### src/rtl/matrix_loader.sv
// Streams GF(M) matrix elements in row-major order, packs N per word, writes the
// words to the systemizer memory, then launches the systemizer and reports its result.
module matrix_loader #(
  parameter int N = 4,
  parameter int M = 3,
  parameter int L = 16,
  parameter int K = 24,
  localparam int E = $clog2(M),
  localparam int W = L * K / N,
  localparam int A = $clog2(W)
) (
  input  logic             clk,
  input  logic             rst,
  input  logic             load,
  input  logic             in_valid,
  input  logic [E-1:0]     in_data,
  output logic             in_ready,
  output logic             sys_wr_en,
  output logic [A-1:0]     sys_wr_addr,
  output logic [N*E-1:0]   sys_data_in,
  output logic             sys_start,
  input  logic             sys_done,
  input  logic             sys_fail,
  output logic             busy,
  output logic             done,
  output logic             fail
);

  localparam int LW = (N > 1) ? $clog2(N) : 1;

  typedef enum logic [2:0] {IDLE, LOAD, FLUSH, START, WAIT, FIN} state_t;

  state_t           state_q, state_d;
  logic [LW-1:0]    lane_q, lane_d;
  logic [A-1:0]     word_q, word_d;
  logic [A-1:0]     addr_q, addr_d;
  logic [N*E-1:0]   pack_q, pack_d;
  logic [N*E-1:0]   data_q, data_d;
  logic             wr_q, wr_d;
  logic             fail_q, fail_d;
  logic             accept;
  logic [N*E-1:0]   pack_ins;

  always_comb begin
    state_d  = state_q;
    lane_d   = lane_q;
    word_d   = word_q;
    addr_d   = addr_q;
    pack_d   = pack_q;
    data_d   = data_q;
    fail_d   = fail_q;
    wr_d     = 1'b0;
    accept   = (state_q == LOAD) && in_valid;
    pack_ins = pack_q;
    pack_ins[lane_q*E +: E] = in_data;

    case (state_q)
      IDLE: begin
        if (load) begin
          lane_d  = '0;
          word_d  = '0;
          fail_d  = 1'b0;
          state_d = LOAD;
        end
      end
      LOAD: begin
        if (accept) begin
          pack_d = pack_ins;
          if (lane_q == LW'(N - 1)) begin
            // Word complete: the registered strobe shows up the following cycle.
            lane_d = '0;
            wr_d   = 1'b1;
            addr_d = word_q;
            data_d = pack_ins;
            word_d = word_q + 1'b1;
            if (word_q == A'(W - 1)) state_d = FLUSH;
          end else begin
            lane_d = lane_q + 1'b1;
          end
        end
      end
      FLUSH: state_d = START;
      START: state_d = WAIT;
      WAIT: begin
        if (sys_done) begin
          fail_d  = sys_fail;
          state_d = FIN;
        end
      end
      FIN:     state_d = IDLE;
      default: state_d = IDLE;
    endcase
  end

  always_ff @(posedge clk or posedge rst) begin
    if (rst) begin
      state_q <= IDLE;
      lane_q  <= '0;
      word_q  <= '0;
      addr_q  <= '0;
      pack_q  <= '0;
      data_q  <= '0;
      wr_q    <= 1'b0;
      fail_q  <= 1'b0;
    end else begin
      state_q <= state_d;
      lane_q  <= lane_d;
      word_q  <= word_d;
      addr_q  <= addr_d;
      pack_q  <= pack_d;
      data_q  <= data_d;
      wr_q    <= wr_d;
      fail_q  <= fail_d;
    end
  end

  assign in_ready    = (state_q == LOAD);
  assign sys_start   = (state_q == START);
  assign busy        = (state_q != IDLE);
  assign done        = (state_q == FIN);
  assign sys_wr_en   = wr_q;
  assign sys_wr_addr = addr_q;
  assign sys_data_in = data_q;
  assign fail        = fail_q;

endmodule

### config.mk
export PLATFORM = asap7
export DESIGN_NAME = matrix_loader
export DESIGN_NICKNAME = d
export VERILOG_FILES = /design/src/rtl/matrix_loader.sv
export SDC_FILE = /design/constraint.sdc
export NUM_CORES = 1
export LEC_CHECK = 0
export BUFFER_PORTS_ARGS = -buffer_cell BUFx2_ASAP7_75t_R
export CAP_MARGIN = 30
export CORE_ASPECT_RATIO = 1.4
export CORE_MARGIN = 1
export CORE_UTILIZATION = 29
export CORNER = WC
export DETAILED_ROUTE_END_ITERATION = 16
export PLACE_DENSITY = 0.45
export SKIP_LAST_GASP = 1
export SYNTH_ARGS = -nofsm -noshare
export SYNTH_HDL_FRONTEND = slang
export SYNTH_SLANG_ARGS = --single-unit
### constraint.sdc
# times in ps, capacitances in fF
create_clock -name clk -period 605 [get_ports clk]
set_input_delay 151.25 -clock clk [delete_from_list [all_inputs] [get_ports clk]]
set_output_delay 151.25 -clock clk [all_outputs]
set_load 10 [all_outputs]
Word level (Yosys, flattened, before mapping):

Index checks and enable logic that the tools add are counted.

* add/sub/neg operators: 3
* equal/unequal tests: 12
* shifts and indexed selects: 2
* muxes and demuxes: 21
* reductions and logical operators: 11

Operators by type and width (number)
* 3-bit negation with 34-bit output: 1
* 2-bit by 34-bit variable shift with 8-bit output, first input constant: 1
* 2-bit by 34-bit variable part select with 8-bit output: 1
* 7-bit 2-to-1 mux: 3
* 3-bit 2-to-1 mux: 5
* 3-bit case mux with 5 select lines: 1
* 7-bit case mux with 2 select lines: 1
* 3-bit AND reduction: 3
* 8-bit bitwise mux: 1
* 7-bit by 1-bit adder with 7-bit output, second input constant: 1
* 7-bit == test, second input constant: 1
* 3-bit by 2-bit == test with 1-bit output, second input constant: 2
* 3-bit == test, second input constant: 2
* 2-bit 2-to-1 mux: 3
* 2-bit by 1-bit != test with 1-bit output, second input constant: 3
* 1-bit 2-to-1 mux: 5
* 5-bit AND reduction: 1
* 2-bit != test, second input constant: 2
* 2-bit case mux with 2 select lines: 1
* 4-bit AND reduction: 1
* 2-bit nonzero test: 2
* 3-bit by 1-bit == test with 1-bit output, second input constant: 1
* 3-bit zero test: 1
* 3-bit nonzero test: 1
* 5 further kinds: 5

* flip-flop bits (word level): 37
* input bits: 8
* output and inout bits: 21

Longest topological paths before layout:

* word-level depth: 5
* depth in mapped cells: 6

Worst setup path after synthesis:

No wires, ideal clock.

* kind: reg2out
* start point: register state_q[0]
* end point: output sys_start
* arrival: 290.6 ps
* path slack: 163.1 ps
* cell stages (with the launch flop): 5
* path through: DFFASRHQNx1 BUFx6f INVx8 BUFx2 AND3x1

* cells in the longest elaborated chain, start to end: 1

Ends and longest elaborated chain
* from (decl): line 33 `state_t state_q, state_d;`
* from (signal assigned): line 106 `state_q <= state_d;`
* 3-bit by 2-bit == test with 1-bit output: line 118 `assign sys_start = (state_q == START);`
* to (decl): line 21 `output logic sys_start,`

No other way between the ends.

Final worst setup path:

* start point: register state_q[2]
* end point: output done

* cells in the longest elaborated chain, start to end: 1

Ends and longest elaborated chain
* 3-bit == test: line 120 `assign done = (state_q == FIN);`
* to (decl): line 25 `output logic done,`

No other way between the ends.

==> qor.csv <==
stage,metric,value,unit
synth,"flops & latches, synth",35,
cts,CTS root buf,BUFx4,
drt,Via Count,1882,
critical_path,flop2flop setup slack,157,ps
cts,hold buffer count at CTS,0,
critical_path,worst reg2reg endpoint,sys_data_in[7],
synth,post-synthesis adder-cell area fraction,0,%
sta,Fin Setup TNS,0,ps
finish,# fillers,506,
power_and_ir_drop,Power Density,7420,nW/um2
sta,Achievable Freq,1820,MHz
sta,final period utilization,90.9,%
cts,clock latency on the worst-skew pair,80,ps
cts,"Clk pin slew, worst setup/hold paths",32,ps
hold_path,Hold Crit Start,pack_q[2],
floorplanning,chip width,10.3,um
hold_path,sink of the worst hold path,pack_q[2],
place,# port buffers,28,
finish,final core occ,36.2,%
cts,clk buf depth,2,
synth,mapped cell area,27.7,um2
floorplanning,Die H,13.6,um
floorplanning,DIE AREA,139,um2
cts,CTS Buf Count,5,
drt,initial drt markers,40,
place,DP Worst Slack,148,ps
synth,largest family of logic cells by synthesized area,simple AND/OR/NAND/NOR gates,
sta,Final Slew Violations,0,
synth,Yosys cell types,37,
critical_path,CP endpoint kind,primary output,
drt,Avg Vias per Cell,5.57,
floorplanning,io pins,29,
drt,DR DRC count,0,
critical_path,RR Startpoint,state_q[2],
drt,post-DR wirelength/cell,1.59,um
synth,ys async rst share,100,%
critical_path,Critical-path top delay cell,DFFASRHQNx1,
run_status,outcome,completed,
sta,RSZ-0062 raised after global routing,no,
global_route,largest net degree at the start of global routing,36,
place,Detail Placement HPWL,385,um
sta,Worst Skew,4.80,ps
synth,simple-gate share of the synthesized area,23.3,%
synth,sequential fraction of the synthesis area,47.8,%
critical_path,Setup CP Type,reg -> out,
finish,fraction of layout instances using a drive strength above 1,26.0,%
cts,Post-CTS Setup Inserts,0,
finish,# nets final,261,
hold_path,worst hold stages,1,
hold_path,worst min path class,reg -> reg,
power_and_ir_drop,Leak Pwr,306,nW
global_route,first-pass GRT wire length,872,um
finish,Finished Layout Cells,338,
critical_path,CP Launch Type,register,
global_route,vias in the first global route,1768,
synth,Compound-Gate Fraction of Synth Area,18.4,%
critical_path,Slowest Stage Delay on Critical Path,147,ps
drt,final WL,539,um
critical_path,reg2reg path depth,4,
synth,post-synthesis area per instance,0.144,um2
power_and_ir_drop,VDD IR max,0.00191,V
cts,clock sinks,35,
sta,worst slew pin tran,241,ps
critical_path,CP cell instances,"INVx1, AND3x1, BUFx2",
floorplanning,initial core utilization,29.8,%
sta,final hold violation count,0,
synth,YS warnings,1,
cts,CTS tree,done,
critical_path,CP arrival,399,ps
finish,ANT cells,0,
finish,area grow syn2layout,21.5,%
floorplanning,num rows,42,
cts,post-CTS sizing,0,
sta,final count of negative-setup-slack endpoints,0,
critical_path,crit-path max FO,9,
floorplanning,Placeable Area,93.1,um2
sta,Slew Limit Headroom,24.6,%
synth,"Top FF cell, synth",DFFASRHQNx1,
place,Placed Instances,330,
critical_path,WP data required,454,ps
critical_path,Crit. Startpoint,state_q[2],
sta,worst setup slack after layout,55.0,ps
place,final weighted congestion in routability-driven placement,0.511,
global_route,Total GRT Usage,4.96,%
synth,synthesized instance count,193,
run,max-cap violation count,0,
drt,DRT Pass-1 Iters,2,
drt,ANT nets after route,0,
synth,xor/xnor share of the synthesized area,0.578,%
cts,H-tree depth,2,
sta,post-layout minimum cycle time,550,ps
global_route,residual overflow from global routing,0,
logic make-up after synthesis:
group	after synthesis
simple gates	66
xor+xnor	1
buf+inv	47
other cells	1
compound gates	43
flops	35
synthesized netlist by cell type (all sizes together), types with 2 or more instances:
cell type	number	area, um2
AND4	5	0.510
OR3	6	0.525
AND3	27	2.49
INV	37	1.74
AND2	4	0.408
AND5	3	0.350
NAND2	6	0.642
AO21	10	0.875
NOR2	4	0.350
OR4	6	0.627
AO211	2	0.467
OA211	3	0.350
OA21	6	0.612
BUF	10	0.962
AOI21	16	1.87
OR5	2	0.233
OR2	3	0.321
DFFASRHQN	35	13.3
stage by stage:
step | cell area, um2 | hold WS [ps] | power (mW)
finish | 33.7 | 82.5 | 0.250
floorplan | 29.2 | 79.5 | 0.194
global route | 33.7 | 85.4 | 0.259
global placement | 32.8 | 83.1 | 0.215
CTS | 33.7 | 83.5 | 0.252
detailed placement | 32.8 | 83.7 | 0.215
worst max-delay path, delay by kind of cell (launching register included):
family	cells	cell delay [ps]
DFF	1	147
and+or+nand+nor	1	50
buffers and inverters	2	121
per-layer routing:
| metal | global-route usage, % | wire length (um) | vias up |
|---|---|---|---|
| M6 | 0 | 0 | 0 |
| M1 | - | - | 739 |
| M4 | 1.73 | 30 | 17 |
| M5 | 2.29 | 21 | 2 |
| M2 | 10.7 | 222 | 1054 |
| M7 | 0 | 0 | - |
| M3 | 9.67 | 263 | 70 |
where the power goes:
part / internal, mW / switching (mW) / total [mW]
clock network: 0.0196 / 0.0177 / 0.0373
registers: 0.0800 / 0.0186 / 0.0987
logic: 0.0373 / 0.0765 / 0.114
state kept, by name (all words and copies together), names as in the netlist:
name and flops:
sys_data_in 8, word_q 7, lane_q 2, pack_q 6, fail 1, state_q 3
sys_wr_en 1, sys_wr_addr 7
cell type report:
class,count,area [um2],share of cell area [%]
inverters,37,1.75,5.19
multi-input cells,110,11.7,34.8
repair buffers,29,2.11,6.27
well taps,84,2.45,7.27
clock buffers,8,0.860,2.55
flip-flops and latches,35,13.3,39.4
tie cells,35,1.53,4.54
layout by cell type, fill, tap and decap left out, types with 3 or more instances in the layout:
| cell | instances |
|---|---|
| NAND2x1 | 4 |
| AND3x1 | 25 |
| INVx1 | 34 |
| OA211x2 | 3 |
| TIEHIx1 | 35 |
| BUFx2 | 31 |
| AO21x1 | 10 |
| AND5x1 | 3 |
| AOI21x1 | 16 |
| OR3x1 | 6 |
| OA21x2 | 6 |
| NOR2x1 | 4 |
| DFFASRHQNx1 | 35 |
| AND4x1 | 5 |
| BUFx4 | 5 |
| AND2x2 | 3 |
| OR4x1 | 5 |
worst max path at each step:
stage           endpoint  slack [ps]  depth (start not counted)
2_1_floorplan  sys_start         163                          4
3_3_place_gp        done         151                          3
3_5_place_dp        done         148                          3
4_1_cts             done          53                          3
5_1_grt         in_ready          44                          3
6_report            done          55                          3
Note: power is estimated with default switching activity, not from simulation.
